===== src/rtl/nfc_pkg.sv =====
// Shared definitions for the NAND flash controller atomic-command primitives.
package nfc_pkg;

    // Bit position of the CA slot on the atomic-command bus
    localparam int unsigned CaCmdBit = 3;
    // Largest address-cycle burst a single request can carry
    localparam int unsigned MaxAddrBytes = 5;

    typedef enum logic [2:0] {
        StIdle,
        StSetup,
        StWeLow,
        StWeHigh,
        StHold,
        StDone
    } state_e;

    // Bytes to send: one command byte, or the address count saturated to MaxAddrBytes
    function automatic logic [2:0] num_bytes(input logic ca_select, input logic [2:0] num_m1);
        logic [3:0] n;
        n = {1'b0, num_m1} + 4'd1;
        if (ca_select) begin
            return 3'd1;
        end
        if (n > 4'(MaxAddrBytes)) begin
            return 3'(MaxAddrBytes);
        end
        return n[2:0];
    endfunction

endpackage


===== src/rtl/nfc_atom_ca_latch_if.sv =====
// Request/completion handshake plus the SDR NAND pin group driven by the CA latch.
interface nfc_atom_ca_latch_if #(
    parameter int unsigned NumberOfWays = 4
);
    logic                    iStart;
    logic                    oReady;
    logic                    oLastStep;
    logic [NumberOfWays-1:0] iTargetWay;
    logic                    iCASelect;
    logic [39:0]             iCAData;
    logic [15:0]             iNumOfData;
    logic [NumberOfWays-1:0] oCE_n;
    logic                    oCLE;
    logic                    oALE;
    logic                    oWE_n;
    logic [7:0]              oDQ;
    logic                    oDQOE;

    // Command-level FSM side
    modport master (
        output iStart, iTargetWay, iCASelect, iCAData, iNumOfData,
        input  oReady, oLastStep, oCE_n, oCLE, oALE, oWE_n, oDQ, oDQOE
    );

    // CA latch side
    modport slave (
        input  iStart, iTargetWay, iCASelect, iCAData, iNumOfData,
        output oReady, oLastStep, oCE_n, oCLE, oALE, oWE_n, oDQ, oDQOE
    );
endinterface


===== src/rtl/nfc_cycle_timer.sv =====
// Loadable down-counter; zero flags the final cycle of a timed interval.
module nfc_cycle_timer #(
    parameter int unsigned Width = 8
) (
    input  logic             clk,
    input  logic             rst_n,
    input  logic             load,
    input  logic [Width-1:0] load_value,
    output logic [Width-1:0] count,
    output logic             zero
);
    logic [Width-1:0] count_q;

    // Load on interval entry, otherwise count down and stop at zero
    always_ff @(posedge clk or negedge rst_n) begin
        if (!rst_n) begin
            count_q <= '0;
        end else if (load) begin
            count_q <= load_value;
        end else if (count_q != '0) begin
            count_q <= count_q - 1'b1;
        end
    end

    assign count = count_q;
    assign zero  = (count_q == '0);
endmodule


===== src/rtl/nfc_atom_ca_latch.sv =====
// Atomic command/address latch: turns one request into CLE/ALE-qualified WE# byte writes.
module nfc_atom_ca_latch
    import nfc_pkg::*;
#(
    parameter int unsigned NumberOfWays = 4,
    parameter int unsigned PulseLow     = 3,
    parameter int unsigned PulseHigh    = 3,
    parameter int unsigned HoldCycles   = 4
) (
    input  logic                      iSystemClock,
    input  logic                      iReset,
    nfc_atom_ca_latch_if.slave        bus
);
    state_e                  state_q, state_d;
    logic                    timer_load;
    logic [7:0]              timer_value;
    logic [7:0]              timer_count;
    logic                    timer_zero;
    logic [39:0]             shift_q;
    logic [2:0]              bytes_left_q;
    logic [NumberOfWays-1:0] way_q;
    logic                    cas_q;
    logic                    ready;
    logic                    accept;
    logic                    advance;
    logic                    next_byte;
    logic                    unused_num;

    assign unused_num = ^bus.iNumOfData[15:3];

    assign ready  = (state_q == StIdle) || (state_q == StDone);
    assign accept = bus.iStart && ready;
    // DQ moves to the next byte on entry to the last WE# high cycle
    assign advance   = (state_q == StWeHigh) && (timer_count == 8'd1) && (bytes_left_q != 3'd0);
    assign next_byte = (state_q == StWeHigh) && timer_zero && (bytes_left_q != 3'd0);

    nfc_cycle_timer #(
        .Width (8)
    ) u_timer (
        .clk        (iSystemClock),
        .rst_n      (iReset),
        .load       (timer_load),
        .load_value (timer_value),
        .count      (timer_count),
        .zero       (timer_zero)
    );

    // State register
    always_ff @(posedge iSystemClock or negedge iReset) begin
        if (!iReset) begin
            state_q <= StIdle;
        end else begin
            state_q <= state_d;
        end
    end

    // Request capture, byte shift register and remaining-byte counter
    always_ff @(posedge iSystemClock or negedge iReset) begin
        if (!iReset) begin
            shift_q      <= '0;
            bytes_left_q <= '0;
            way_q        <= '1;
            cas_q        <= 1'b0;
        end else if (accept) begin
            shift_q      <= bus.iCAData;
            bytes_left_q <= num_bytes(bus.iCASelect, bus.iNumOfData[2:0]) - 3'd1;
            way_q        <= bus.iTargetWay;
            cas_q        <= bus.iCASelect;
        end else begin
            if (advance) begin
                shift_q <= {shift_q[31:0], 8'h00};
            end
            if (next_byte) begin
                bytes_left_q <= bytes_left_q - 3'd1;
            end
        end
    end

    // Next-state and interval timer loading
    always_comb begin
        state_d     = state_q;
        timer_load  = 1'b0;
        timer_value = '0;
        unique case (state_q)
            StIdle: begin
                if (accept) state_d = StSetup;
            end
            StSetup: begin
                state_d     = StWeLow;
                timer_load  = 1'b1;
                timer_value = 8'(PulseLow - 1);
            end
            StWeLow: begin
                if (timer_zero) begin
                    state_d     = StWeHigh;
                    timer_load  = 1'b1;
                    timer_value = 8'(PulseHigh - 1);
                end
            end
            StWeHigh: begin
                if (timer_zero) begin
                    timer_load = 1'b1;
                    if (bytes_left_q != 3'd0) begin
                        state_d     = StWeLow;
                        timer_value = 8'(PulseLow - 1);
                    end else begin
                        state_d     = StHold;
                        timer_value = 8'(HoldCycles - 1);
                    end
                end
            end
            StHold: begin
                if (timer_zero) state_d = StDone;
            end
            StDone: begin
                state_d = accept ? StSetup : StIdle;
            end
            default: state_d = StIdle;
        endcase
    end

    // Pin outputs decoded from the current state
    always_comb begin
        bus.oReady    = ready;
        bus.oLastStep = (state_q == StDone);
        bus.oCE_n     = '1;
        bus.oCLE      = 1'b0;
        bus.oALE      = 1'b0;
        bus.oWE_n     = 1'b1;
        bus.oDQ       = 8'h00;
        bus.oDQOE     = 1'b0;
        unique case (state_q)
            StSetup, StWeLow, StWeHigh: begin
                bus.oCE_n = way_q;
                bus.oCLE  = cas_q;
                bus.oALE  = ~cas_q;
                bus.oDQOE = 1'b1;
                bus.oDQ   = shift_q[39:32];
                bus.oWE_n = (state_q != StWeLow);
            end
            StHold: begin
                bus.oCE_n = way_q;
            end
            default: ;
        endcase
    end
endmodule

===== src/flat_wrapper.sv =====
// flat-port wrapper written by rule: the top's interface ports become plain ports
module nfc_atom_ca_latch_flat import nfc_pkg::*;
#(
    parameter int unsigned NumberOfWays = 4,
    parameter int unsigned PulseLow     = 3,
    parameter int unsigned PulseHigh    = 3,
    parameter int unsigned HoldCycles   = 4
)
  (iSystemClock, iReset, bus_iStart, bus_iTargetWay, bus_iCASelect, bus_iCAData, bus_iNumOfData, bus_oReady, bus_oLastStep, bus_oCE_n, bus_oCLE, bus_oALE, bus_oWE_n, bus_oDQ, bus_oDQOE);
  nfc_atom_ca_latch_if #(.NumberOfWays(NumberOfWays)) bus_i ();
  input  logic iSystemClock;
  input  logic iReset;
  input wire logic [$bits(bus_i.iStart)-1:0] bus_iStart;
  input wire logic [$bits(bus_i.iTargetWay)-1:0] bus_iTargetWay;
  input wire logic [$bits(bus_i.iCASelect)-1:0] bus_iCASelect;
  input wire logic [$bits(bus_i.iCAData)-1:0] bus_iCAData;
  input wire logic [$bits(bus_i.iNumOfData)-1:0] bus_iNumOfData;
  output wire logic [$bits(bus_i.oReady)-1:0] bus_oReady;
  output wire logic [$bits(bus_i.oLastStep)-1:0] bus_oLastStep;
  output wire logic [$bits(bus_i.oCE_n)-1:0] bus_oCE_n;
  output wire logic [$bits(bus_i.oCLE)-1:0] bus_oCLE;
  output wire logic [$bits(bus_i.oALE)-1:0] bus_oALE;
  output wire logic [$bits(bus_i.oWE_n)-1:0] bus_oWE_n;
  output wire logic [$bits(bus_i.oDQ)-1:0] bus_oDQ;
  output wire logic [$bits(bus_i.oDQOE)-1:0] bus_oDQOE;
  assign bus_i.iStart = bus_iStart;
  assign bus_i.iTargetWay = bus_iTargetWay;
  assign bus_i.iCASelect = bus_iCASelect;
  assign bus_i.iCAData = bus_iCAData;
  assign bus_i.iNumOfData = bus_iNumOfData;
  assign bus_oReady = bus_i.oReady;
  assign bus_oLastStep = bus_i.oLastStep;
  assign bus_oCE_n = bus_i.oCE_n;
  assign bus_oCLE = bus_i.oCLE;
  assign bus_oALE = bus_i.oALE;
  assign bus_oWE_n = bus_i.oWE_n;
  assign bus_oDQ = bus_i.oDQ;
  assign bus_oDQOE = bus_i.oDQOE;
  nfc_atom_ca_latch #(.NumberOfWays(NumberOfWays), .PulseLow(PulseLow), .PulseHigh(PulseHigh), .HoldCycles(HoldCycles)) u_core (.iSystemClock(iSystemClock), .iReset(iReset), .bus(bus_i));
endmodule

===== config.mk =====
export PLATFORM = asap7
export DESIGN_NAME = nfc_atom_ca_latch_flat
export DESIGN_NICKNAME = d
export VERILOG_FILES = /design/src/rtl/nfc_pkg.sv /design/src/rtl/nfc_atom_ca_latch_if.sv /design/src/rtl/nfc_cycle_timer.sv /design/src/rtl/nfc_atom_ca_latch.sv /design/src/flat_wrapper.sv
export SDC_FILE = /design/constraint.sdc
export NUM_CORES = 1
export LEC_CHECK = 0
export ABC_AREA = 1
export ABC_CLOCK_PERIOD_IN_PS = 660
export BUFFER_PORTS_ARGS = -buffer_cell BUFx2_ASAP7_75t_R
export CELL_PAD_IN_SITES_DETAIL_PLACEMENT = 0
export CELL_PAD_IN_SITES_GLOBAL_PLACEMENT = 1
export CORE_ASPECT_RATIO = 1.2
export CORE_MARGIN = 1
export CORE_UTILIZATION = 48
export CORNER = TC
export DETAILED_ROUTE_END_ITERATION = 10
export PLACE_DENSITY = 0.95
export REMOVE_ABC_BUFFERS = 1
export SLEW_MARGIN = 10
export SYNTH_ARGS = -nofsm -noshare
export SYNTH_HDL_FRONTEND = slang
export SYNTH_HIERARCHICAL = 1
export SYNTH_MINIMUM_KEEP_SIZE = 0
export SYNTH_SLANG_ARGS = --single-unit

===== constraint.sdc =====
# times in ps, capacitances in fF
create_clock -name iSystemClock -period 660 [get_ports iSystemClock]
set_input_delay 99 -clock iSystemClock [delete_from_list [all_inputs] [get_ports iSystemClock]]
set_output_delay 99 -clock iSystemClock [all_outputs]
set_load 2 [all_outputs]

* Yosys cells after proc, flatten, opt, wreduce, memory -nomap -nowiden
Index checks and enable logic that the tools add are counted.
Widths: inputs -> output; s select.
** Storage, ports and cells
- Input port bits :: 64
- Output and inout bits :: 18
- Logic and storage cells :: 75
- Flip-flop bits (word level) :: 59
** Operators by class
- Equal/unequal tests :: 11
- Muxes and demuxes :: 35
- Bitwise operators :: 1
- Reduce and logical (&&, ||, !) cells :: 17
- Magnitude comparators :: 1
- $add $sub $neg :: 4
** Operators by type and width (count)
- $mux 40 :: 2
- $mux 3 :: 12
- $mux 8 :: 4
- $pmux 8 s3 :: 1
- $pmux 3 s6 :: 1
- $mux 1 :: 12
- $eq 8x1->1 const B :: 1
- $logic_not 8->1 :: 1
- $ne 2x1->1 const B :: 4
- $reduce_bool 8->1 :: 1
- $sub 8x1->8 const B :: 1
- $eq 3x2->1 const B :: 2
- $eq 3x3->1 const B :: 2
- $reduce_bool 2->1 :: 3
- $sub 3x1->3 const B :: 2
- $logic_and 1x1->1 :: 5
- $add 3x1->4 const B :: 1
- $gt 4x3->1 const B :: 1
- $mux 4 :: 1
- $reduce_and 4->1 :: 1
- $reduce_or 4->1 :: 1
- $eq 3x1->1 const B :: 1
- $logic_not 3->1 :: 1
- $ne 3x2->1 const B :: 1
- 7 further kinds :: 7

* Longest topological paths before layout
Gate-level depths: netlist (run 1).
- Depth in word-level cells :: 11
- Mapped depth :: 10

* Modules after synthesis
Netlist (run 1), hierarchy kept.
** Modules (own cells, without submodules)
- nfc_atom_ca_latch :: cells an instance 293, seq. area each 19.333 um^2, area an instance 42.224 um^2, instances 1
- nfc_cycle_timer :: cells an instance 62, seq. area each 3.033 um^2, area an instance 8.238 um^2, instances 1

* Worst setup path before layout (run 1)
Ideal clock, no wire load.
- Kind :: register -> register
- Start :: register u_core.u_timer.count_q[4], in the netlist u_core/u_timer/count[4]
- End :: register u_core.u_timer.count_q[6], in the netlist u_core/u_timer/count[6]
- Library setup time :: 28.5 ps
- Setup slack :: 358.8 ps
- Path buffers :: 1
- Data arrival time :: 272.7 ps
- Clock period less this slack :: 301.2 ps
- Required time :: 631.5 ps
- Stages on the path, launching flop included :: 10
- Path through :: DFFASRHQNx1 NAND2x2 NOR2x2 NAND2x2 NOR2x1 AO21x1 BUFx3 INVx3 OAI21x1 OAI21x1
** On the way
- Cells in the longest elaborated chain, start to end :: 4
** Ends and longest elaborated chain
- start, declared :: line nfc_cycle_timer.sv:12 : logic [Width-1:0] count_q;
- start signal, assigned :: line nfc_cycle_timer.sv:19 : count_q <= load_value;
- start signal, assigned :: line nfc_cycle_timer.sv:21 : count_q <= count_q - 1'b1;
- $logic_not 8->1 (*) :: line nfc_cycle_timer.sv:26 : assign zero = (count_q == '0);
- via u_core.timer_zero :: line nfc_atom_ca_latch.sv:18 : logic timer_zero;
- $mux 1 (*) :: line nfc_atom_ca_latch.sv:94, nfc_atom_ca_latch.sv:101
- $pmux 1 s2 (*) :: line nfc_atom_ca_latch.sv:84 : unique case (state_q)
- via u_core.timer_load :: line nfc_atom_ca_latch.sv:15 : logic timer_load;
- $mux 8 / $reduce_bool 2->1 (equally long branches)
Mark *: on every way through the listed nets, which the timed path passes. The rest lies on a longest branch. The select of a mux whose other input is x is not followed.
A chain may end at the register's enable or synchronous reset.

* Final worst setup path (run 1)
- Start :: register u_core.state_q[1]
- End :: output bus_oCE_n[0]
** On the way
- Cells in the longest elaborated chain, start to end :: 3
** Ends and longest elaborated chain
- start, declared :: line nfc_atom_ca_latch.sv:14 : state_e state_q, state_d;
- start signal, assigned :: line nfc_atom_ca_latch.sv:51 : state_q <= StIdle;
- start signal, assigned :: line nfc_atom_ca_latch.sv:53 : state_q <= state_d;
- $eq 3x1->1 (tied with other cells) :: line nfc_atom_ca_latch.sv:132 : unique case (state_q)
- $reduce_or 4->1 (no source line) (*)
- $mux 4 (*) :: line nfc_atom_ca_latch.sv:132
- end, declared :: line flat_wrapper.sv:20 : output wire logic [$bits(bus_i.oCE_n)-1:0] bus_oCE_n;
Mark *: on every way between the ends. The rest lies on a longest branch, timed or not.

==> results of run 1 <==
[placed cells by master (no fill, tap or decap), types with 10 or more instances in the layout]
master and instances:
AND3x1 10, AO21x1 43, AOI22x1 17, BUFx2 69
DFFASRHQNx1 59, INVx1 37, NAND2x1 24, NOR2x1 60
OAI21x1 29, TIEHIx1 59
[cell type report]
| type | count | area, sq um |
|---|---|---|
| Fill cell | 579 | 42.2 |
| Tap cell | 82 | 2.39 |
| Sequential cell | 59 | 22.4 |
| Inverter | 44 | 2.11 |
| Timing Repair Buffer | 71 | 5.28 |
| Tie cell | 65 | 2.84 |
| Clock buffer | 14 | 1.78 |
| Clock inverter | 2 | 0.160 |
| Multi-Input combinational cell | 230 | 23.7 |
[per-stage QoR]
step	hold WS, ps	total power, W
finish	55.5	0.000205
detailed placement	56.7	0.000117
global route	50.7	0.000212
floorplan	54.8	0.000106
global placement	56.3	0.000117
CTS	54.3	0.000206
[state kept, by name, indices dropped and copies added, names as in the netlist]
signal                flops
u_core/shift_q           40
u_core/way_q              4
u_core/cas_q              1
u_core/u_timer/count      8
u_core/bytes_left_q       3
u_core/state_q            3
[cells by family after synthesis]
group | Yosys count | synth area share (%)
buf+inv | 63 | 8.49
flops | 59 | 44.3
other cells | 3 | 0.260
simple gates | 118 | 22.3
xor+xnor | 5 | 1.62
compound gates | 107 | 23.0
[metal layers]
metal	wire, microns	track usage, %	up-vias	part of all wire (%)
M1	-	-	1331	-
M2	305	16.4	1820	36
M3	418	14.0	184	49
M4	86	3.40	46	10
M5	44	3.36	0	5.2
M6	0	0	0	0
M7	0	0	-	0
[final timing paths]
check,start,endpoint,depth (start not counted)
max,u_core/state_q[1],bus_oCE_n[0],6
min,u_core/shift_q[29],u_core/shift_q[29],1
max reg2reg,u_core/state_q[2],u_core/shift_q[9],7
min reg2reg,u_core/shift_q[29],u_core/shift_q[29],1
max in group asynchronous,iReset,u_core/way_q[2],2
min in group asynchronous,iReset,u_core/shift_q[0],1
[power by group through the flow]
stage	sequential (W)	combinational [W]	clock, W
2_1_floorplan	0.0000891	0.0000172	0
3_3_place_gp	0.0000895	0.0000274	0
3_5_place_dp	0.0000896	0.0000276	0
4_1_cts	0.0000875	0.0000277	0.0000913
5_1_grt	0.0000878	0.0000294	0.0000946
6_report	0.0000875	0.0000276	0.0000901
[worst max-delay path: cells and delay by family (launching register included)]
| family | cells | cell delay [ps] |
|---|---|---|
| flip-flops | 1 | 100 |
| AND/OR/NAND/NOR | 3 | 93 |
| buffers and inverters | 2 | 45 |
| AO/OA/AOI/OAI | 1 | 30 |
==> out/summary.txt, run 1 <==
Crit Path Class - flip-flop to primary output
Maximum vdd drop - 1.17 mV
Clock transition at path regs - 20 ps
Placed Area - 58.7 sq um
Switching part of the total - 27.8%
Relative slew margins - 34.9%
Max Clock Skew - 3.89 ps
I/O Buffers - 68
ANT nets after route - 0
Root Driver - BUFx4
Maximum clock path buffer count - 2
Post-route minimum period - 430 ps
Reported net switching power - 0.0000570 W
Die H - 13.2 microns
Final setup fails - 0
CTS hold repair buffers - 0
Critical path's slowest cell - DFFASRHQNx1
FF-to-FF setup slack - 271 ps
Post-synth top flop - DFFASRHQNx1
Post-DP HPWL - 626 microns
Worst Path Max Fanout - 7
Drt initial violations - 85
Initial Util - 49.1%
Pre-CTS setup slack - 263 ps
Clk sinks - 59
Largest cells by area after synthesis - DFFASRHQNx1 44%, NOR2x1 10%, AO21x1 7.5%, OAI21x1 6.7%, AOI22x1 4.9%
Worst-skew pair later-pin latency - 61 ps
Final setup TNS - 0 ps
CTS H-tree depth - 3
Syn avg cell area - 0.142 sq um
Yosys warning count - 34
CTS Buf Count - 9
Gpl congestion - 0.558
Final hold viol count - 0
Flop pwr share - 42.6%
Avg WL per Cell - 1.51 microns
Crit-path cells - NAND2x2 -> INVx1 -> AO21x1 -> OR2x2 -> NAND2x1 -> BUFx2
# DRC - 0
Most numerous cell in the Yosys netlist - NOR2x1
Largest net degree at the start of global routing - 58
Max cap viols - 0
Layout area overhead - 20.1%
Hold/Removal Path Class - flip-flop to flip-flop
Total global routing overflow - 0
RSZ-0062 raised after global routing - no
CORE AREA - 103 sq um
Comb pwr share - 13.5%
Status - finished, final reports clean
Detailed Route WL - 854 microns
Net count, final - 544
Slew @ Worst Pin - 208 ps
Library cells used by synthesis - 35
IO Pins - 82
Top cell type by total area after synthesis - DFFASRHQNx1
Placed cell count - 551
Rows - 41
WP data arrival - 331 ps
CP peak stage delay - 100 ps
First-pass GRT wire length - 1470 microns
Fraction of layout cells with a size suffix above 1 - 25.8%
Cells after Synth - 355
CP endpoint kind - primary output
Die Area - 150 sq um
DR vias/cell - 5.96
Fmax - 2320 MHz
Pins Over Slew Limit - 0
Share of total power in the clock network - 43.9%
Drt pass-1 iters - 4
#FFs+latches synth - 59
Final Core Density - 58.9%
Worst setup margin - 230 ps
Routed vias - 3381
Layout Cells excl Fill - 567
Worst Setup Start Kind - flip-flop
Period utilisation layout - 65.2%
Synth top area share - 44.3%
CTS tree - built
Synthesized area - 50.5 sq um
Fraction of registers with async set/reset - 100%
Final Cell Area - 60.6 sq um
Antenna diode count - 0
Vias in the first global route - 3376
Most common library cells after synthesis - 60 x NOR2x1, 59 x DFFASRHQNx1, 43 x AO21x1
Die W - 11.4 microns
Power Dens Cells - 3390 mW/mm^2
CTS resizes - 0
Internal - 0.000148 W
CP required - 561 ps
Post-synthesis sequential area ratio - 44.3%
Post-CTS setup buffers - 0
Total GRT Usage - 7.48%
Leak Pwr - 43.6 nW
Power figures use the tool's default switching activity.
==> run 2: changes to the inputs <==
Settings changed: ABC_CLOCK_PERIOD_IN_PS 660 to 390, CORE_UTILIZATION 48 to 40, PLACE_DENSITY 0.95 to 0.89.
Clock period 660 ps to 390 ps, I/O delays scaled along.
==> run 2 against run 1 <==
Routed wire length increased by 5.5%. Count of clock-buffer cells in the layout shrank 1. Via count grew 0.74%. Largest power group is now sequential cells. Core utilization is 9.6 points lower. Largest cell class unchanged. Clock power is 47% higher. Register-to-register slack got worse by 200 ps.
==> out/summary.txt, run 2 (synthesis results as in run 1) <==
Status - finished, final reports clean (unchanged)
Die Area - 175 sq um (was 150 sq um)
Net count, final - 552 (was 544)
WL M4 - 73 microns (was 86 microns)
Die W - 12.3 microns (was 11.4 microns)
CTS Buf Count - 9 (unchanged)
Layout area overhead - 21.3% (was 20.1%)
Total global routing overflow - 0 (unchanged)
Wire length on M3 - 447 microns (was 418 microns)
CTS H-tree depth - 3 (unchanged)
Gpl congestion - 0.537 (was 0.558)
DR vias/cell - 5.86 (was 5.96)
Final setup fails - 0 (unchanged)
Max Clock Skew - 3.88 ps (was 3.89 ps)
CTS resizes - 0 (unchanged)
CORE AREA - 124 sq um (was 103 sq um)
Antenna diode count - 0 (unchanged)
Die H - 14.3 microns (was 13.2 microns)
Avg WL per Cell - 1.55 microns (was 1.51 microns)
Critical R2R Launch - u_core/state_q[0] (was u_core/state_q[2])
Total GRT Usage - 6.57% (was 7.48%)
Routed vias - 3406 (was 3381)
Pre-CTS setup slack - 58.8 ps (was 263 ps)
WL M2 - 344 microns (was 305 microns)
Worst Setup Start Kind - flip-flop (unchanged)
CP required - 332 ps (was 561 ps)
CTS tree - built (unchanged)
Total Power - 0.000327 W (was 0.000205 W)
Maximum clock path buffer count - 2 (unchanged)
Reg with most FFs - u_core/shift_q (unchanged)
Pins Over Slew Limit - 0 (unchanged)
Initial Util - 40.7% (was 49.1%)
Relative slew margins - 54.8% (was 34.9%)
ANT nets after route - 0 (unchanged)
IO Pins - 82 (unchanged)
Hold_ws - 16.2 ps (was 55.5 ps)
Detailed Route WL - 901 microns (was 854 microns)
Period utilisation layout - 94.5%
Drt initial violations - 70 (was 85)
I/O Buffers - 68 (unchanged)
WP data arrival - 310 ps (was 331 ps)
Worst setup margin - 21.5 ps (was 230 ps)
Fmax - 2710 MHz
Vias in the first global route - 3324 (was 3376)
CTS hold repair buffers - 0 (unchanged)
Maximum vdd drop - 1.47 mV (was 1.17 mV)
Power Dens Cells - 5350 mW/mm^2 (was 3390 mW/mm^2)
Rows - 45 (was 41)
# DRC - 0 (unchanged)
First-pass GRT wire length - 1520 microns (was 1470 microns)
Root Driver - BUFx4 (unchanged)
Max reg flops - 40 (unchanged)
Hold/Removal Path Class - input pin to async pin (was flip-flop to flip-flop)
Reg2Reg Capture Point - u_core/shift_q[14] (was u_core/shift_q[9])
Slew @ Worst Pin - 145 ps (was 208 ps)
Largest net degree at the start of global routing - 57 (was 58)
Commonest non-fill, non-tap cell in the layout - BUFx2 (unchanged)
Post-route minimum period - 369 ps
Post-DP HPWL - 682 microns (was 626 microns)
Max cap viols - 0 (unchanged)
RSZ-0062 raised after global routing - no (unchanged)
Worst Path Max Fanout - 8 (was 7)
Final hold viol count - 0 (unchanged)
Clock transition at path regs - 20 ps (about the same)
Clk sinks - 59 (unchanged)
Drt pass-1 iters - 3 (was 4)
R2R depth - 8 (was 7)
Crit Path Class - flip-flop to primary output (unchanged)
Most frequent cells in the layout - 70 x BUFx2, 60 x NOR2x1, 59 x DFFASRHQNx1, 59 x TIEHIx1, 43 x AO21x1 (was 69 x BUFx2, 60 x NOR2x1, 59 x DFFASRHQNx1, 59 x TIEHIx1, 43 x AO21x1)
Worst-skew pair later-pin latency - 61 ps (about the same)
Fraction of layout cells with a size suffix above 1 - 26.7% (was 25.8%)
Leak Pwr - 44.8 nW (was 43.6 nW)
CP endpoint kind - primary output (unchanged)
FF-to-FF setup slack - 68 ps (was 271 ps)
[run 2: cell types whose count changed in the layout (fill, tap and decap cells not counted)]
cell and change:
BUFx3 +7, BUFx10 -1, BUFx2 +1, BUFx6f +1
BUFx8 -1, INVx3 -1
[run 2: layer usage]
| metal | global-route usage (%) | share of wire [%] | vias to the layer above |
|---|---|---|---|
| M6 | 0 | 0 | 0 |
| M2 | 14.1 | 38 | 1860 |
| M7 | 0 | 0 | - |
| M1 | - | - | 1347 |
| M4 | 2.98 | 8.1 | 43 |
| M5 | 2.40 | 4.0 | 0 |
| M3 | 12.8 | 50 | 156 |
[run 2: where the power goes]
part / internal (W) / switching (W) / total (W)
sequential: 0.000141 / 0.00000719 / 0.000148
combinational: 0.0000237 / 0.0000234 / 0.0000471
clock: 0.0000689 / 0.0000634 / 0.000132
[run 2: metrics by stage]
step                TNS [ps]  area (sq um)  std cells  util (%)
floorplan              -4202          51.0        398         -
global placement           0          59.5        565      48.0
detailed placement         0          59.5        565      48.0
CTS                        0          61.1        580      49.3
global route               0          61.2        581      49.4
finish                     0          61.2        581      49.4
[run 2: how the worst max path moves through the flow]
stage	from	to	slack (ps)	cells past startpoint
floorplan	u_core/state_q[2]	u_core/bytes_left_q[2]	-134	8
global placement	u_core/state_q[1]	u_core/shift_q[14]	61	7
detailed placement	u_core/state_q[1]	u_core/shift_q[6]	59	7
CTS	u_core/state_q[0]	bus_oCE_n[3]	4	6
global route	u_core/state_q[2]	bus_oDQ[2]	11	5
finish	u_core/state_q[2]	bus_oDQ[2]	21	5
[run 2: critical path: stages, from the launching register on]
cell and delay, ps:
DFFASRHQNx1 83, BUFx3 40, AND2x2 30, INVx1 42, NOR2x1 25, BUFx2 28
[run 2: cell type report]
class                   instances  area, sq um
repair buffers                 79         6.04
well taps                      90         2.62
multi-input cells             230         23.7
inverters                      44         2.11
clock inverters                 1       0.0875
tie cells                      65         2.84
fillers                       654         62.8
flip-flops and latches         59         22.4
clock buffers                  13         1.47
[run 2: timing repair]
item                                    CTS  global route
pin swaps                                 0             0
setup buffers                             1             1
endpoints found under the setup margin    4             5
==> run 3: changes to the inputs <==
Settings changed: ABC_AREA 1 to not set, CORE_UTILIZATION 40 to 39, PLACE_DENSITY 0.89 to 0.88.
==> run 3 against run 2 <==
Hold slack worse by 6.3 ps. Count of clock-buffer cells in the layout is 2 lower. Final area is 6.0% lower. Area after synthesis is 7.7% lower. Critical endpoint is now u_core/u_timer/count[3].
==> out/summary.txt, run 3 <==
CTS hold repair buffers - 0 (unchanged)
Maximum vdd drop - 3.89 mV (was 1.47 mV)
CTS tree - built (unchanged)
Max cap viols - 0 (unchanged)
Post-CTS setup buffers - 0 (was 1)
CP required - 448 ps (was 332 ps)
Total GRT Usage - 6.64% (was 6.57%)
CTS Buf Count - 9 (unchanged)
Gpl congestion - 0.525 (was 0.537)
Rows - 44 (was 45)
DR vias/cell - 6.11 (was 5.86)
Drt pass-1 iters - 6 (was 3)
Top cell type by total area after synthesis - DFFASRHQNx1 (unchanged)
Detailed Route WL - 893 microns (was 901 microns)
Worst-skew pair later-pin latency - 61 ps (about the same)
Fraction of registers with async set/reset - 100% (unchanged)
Layout area overhead - 23.6% (was 21.3%)
Library cells used by synthesis - 33 (was 35)
CTS resizes - 0 (unchanged)
Most common library cells after synthesis - 59 x DFFASRHQNx1, 59 x INVx1, 47 x AND2x2 (was 60 x NOR2x1, 59 x DFFASRHQNx1, 43 x AO21x1)
Synth top area share - 48.0% (was 44.3%)
Clk sinks - 59 (unchanged)
Crit Path Class - flip-flop to flip-flop (was flip-flop to primary output)
ANT nets after route - 0 (unchanged)
Die H - 14.0 microns (was 14.3 microns)
Hold/Removal Path Class - input pin to async pin (unchanged)
WP data arrival - 426 ps (was 310 ps)
Worst Setup Start Kind - flip-flop (unchanged)
Avg WL per Cell - 1.64 microns (was 1.55 microns)
Most frequent cells in the layout - 68 x BUFx2, 59 x INVx1, 59 x DFFASRHQNx1, 59 x TIEHIx1, 47 x AND2x2 (was 70 x BUFx2, 60 x NOR2x1, 59 x DFFASRHQNx1, 59 x TIEHIx1, 43 x AO21x1)
IO Pins - 82 (unchanged)
Post-synthesis sequential area ratio - 48.0% (was 44.3%)
Relative slew margins - 62.4% (was 54.8%)
Status - finished, final reports clean (unchanged)
Period utilisation layout - 94.4% (was 94.5%)
Final hold viol count - 0 (unchanged)
Post-route minimum period - 368 ps (was 369 ps)
Commonest non-fill, non-tap cell in the layout - BUFx2 (unchanged)
Vias in the first global route - 3253 (was 3324)
Syn avg cell area - 0.145 sq um (was 0.142 sq um)
CORE AREA - 118 sq um (was 124 sq um)
Die W - 12.0 microns (was 12.3 microns)
M2 GRT Util - 13.8% (was 14.1%)
Max Clock Skew - 3.50 ps (was 3.88 ps)
Antenna diode count - 0 (unchanged)
Cells after Synth - 322 (was 355)
Die Area - 167 sq um (was 175 sq um)
Final setup TNS - 0 ps (unchanged)
Synthesized area - 46.6 sq um (was 50.5 sq um)
Leak Pwr - 38.6 nW (was 44.8 nW)
Power Dens Cells - 13400 mW/mm^2 (was 5350 mW/mm^2)
Final setup fails - 0 (unchanged)
Clock transition at path regs - 22 ps (was 20 ps)
Pins Over Slew Limit - 0 (unchanged)
First-pass GRT wire length - 1460 microns (was 1520 microns)
Slew @ Worst Pin - 120 ps (was 145 ps)
Drt initial violations - 140 (was 70)
Total global routing overflow - 0 (unchanged)
Largest cells by area after synthesis - DFFASRHQNx1 48%, AO221x2 10%, AND2x2 8.8%, INVx1 5.5%, AO21x1 4.1% (was DFFASRHQNx1 44%, NOR2x1 10%, AO21x1 7.5%, OAI21x1 6.7%, AOI22x1 4.9%)
Largest net degree at the start of global routing - 33 (was 57)
M3 GRT Util - 13.3% (was 12.8%)
Worst Path Max Fanout - 13 (was 8)
Fraction of layout cells with a size suffix above 1 - 42.6% (was 26.7%)
Yosys warning count - 34 (unchanged)
Routed vias - 3336 (was 3406)
Reg with most FFs - u_core/shift_q (unchanged)
I/O Buffers - 68 (unchanged)
Post-synth top flop - DFFASRHQNx1 (unchanged)
#FFs+latches synth - 59 (unchanged)
Post-DP HPWL - 657 microns (was 682 microns)
Root Driver - BUFx4 (unchanged)
Total Power - 0.000771 W (was 0.000327 W)
CTS H-tree depth - 3 (unchanged)
RSZ-0062 raised after global routing - no (unchanged)
Net count, final - 517 (was 552)
Initial Util - 39.5% (was 40.7%)
Fmax - 2720 MHz (was 2710 MHz)
Max reg flops - 40 (unchanged)
CP endpoint kind - flip-flop (was primary output)
Maximum clock path buffer count - 2 (unchanged)
# DRC - 0 (unchanged)
Grt M4 use - 2.32% (was 2.98%)
GRT Max-Usage Layer - M2 (unchanged)
-- run 3: worst max-delay path: stages (launching register included) --
cell,delay [ps]
DFFASRHQNx1,82
AND4x1,53
NAND2x1,20
INVx1,23
AND2x2,27
AO21x1,15
AND2x2,39
INVx1,37
AND2x2,32
AO221x2,33
-- run 3: worst paths after layout --
check	slack (ps)	end	cells past startpoint	startpoint
worst min register to register	72	u_core/shift_q[20]	2	u_core/shift_q[12]
max in group asynchronous	288	u_core/shift_q[23]	2	iReset
worst min-delay path	10	u_core/shift_q[38]	1	iReset
min in group iSystemClock	15	u_core/shift_q[5]	2	bus_iCAData[5]
worst max register to register	22	u_core/u_timer/count[3]	9	u_core/u_timer/count[4]
worst max-delay path	22	u_core/u_timer/count[3]	9	u_core/u_timer/count[4]
-- run 3: power by group --
part           switching (W)  internal [W]
combinational       0.000132      0.000171
sequential         0.0000452      0.000285
clock              0.0000702     0.0000665
total               0.000248      0.000523
-- run 3: final cells by class --
cell class                 count  area [sq um]
tie                           65          2.84
sequential                    59          22.4
fill                         624          60.5
clock inverter                 5         0.423
multi-input combinational    183          19.8
timing repair buffer          76          5.66
clock buffer                  11          1.30
tap                           88          2.57
inverter                      59          2.58
-- run 3: layer usage --
metal  vias to the layer above  routed length [microns]
M1                        1283                        -
M2                        1811                      327
M3                         194                      444
M4                          48                       77
M5                           0                       43
M6                           0                        0
M7                           -                        0
-- run 3: metrics by stage --
| stage | instance area (sq um) | utilization, % | worst slack [ps] | std cells | hold slack [ps] |
|---|---|---|---|---|---|
| after global routing | 57.6 | 48.8 | 8.14 | 546 | 8.40 |
| after floorplan | 47.6 | - | 48.4 | 366 | 31.8 |
| after global placement | 55.9 | 47.3 | 26.2 | 530 | 72.7 |
| after detailed placement | 55.9 | 47.3 | 23.0 | 530 | 73.1 |
| final | 57.6 | 48.8 | 21.7 | 546 | 9.93 |
| after CTS | 57.6 | 48.8 | 20.0 | 546 | 11.5 |
-- run 3: logic make-up (layout without fill, tap and decap cells) --
group           count (synthesis)  in the layout  synth area share (%)
buf+inv                        77            151                  9.14
xor+xnor                        4              4                  1.38
other cells                     3             65                 0.282
compound gates                 76             76                  21.1
simple gates                  103            103                  20.2
flops                          59             59                  48.0
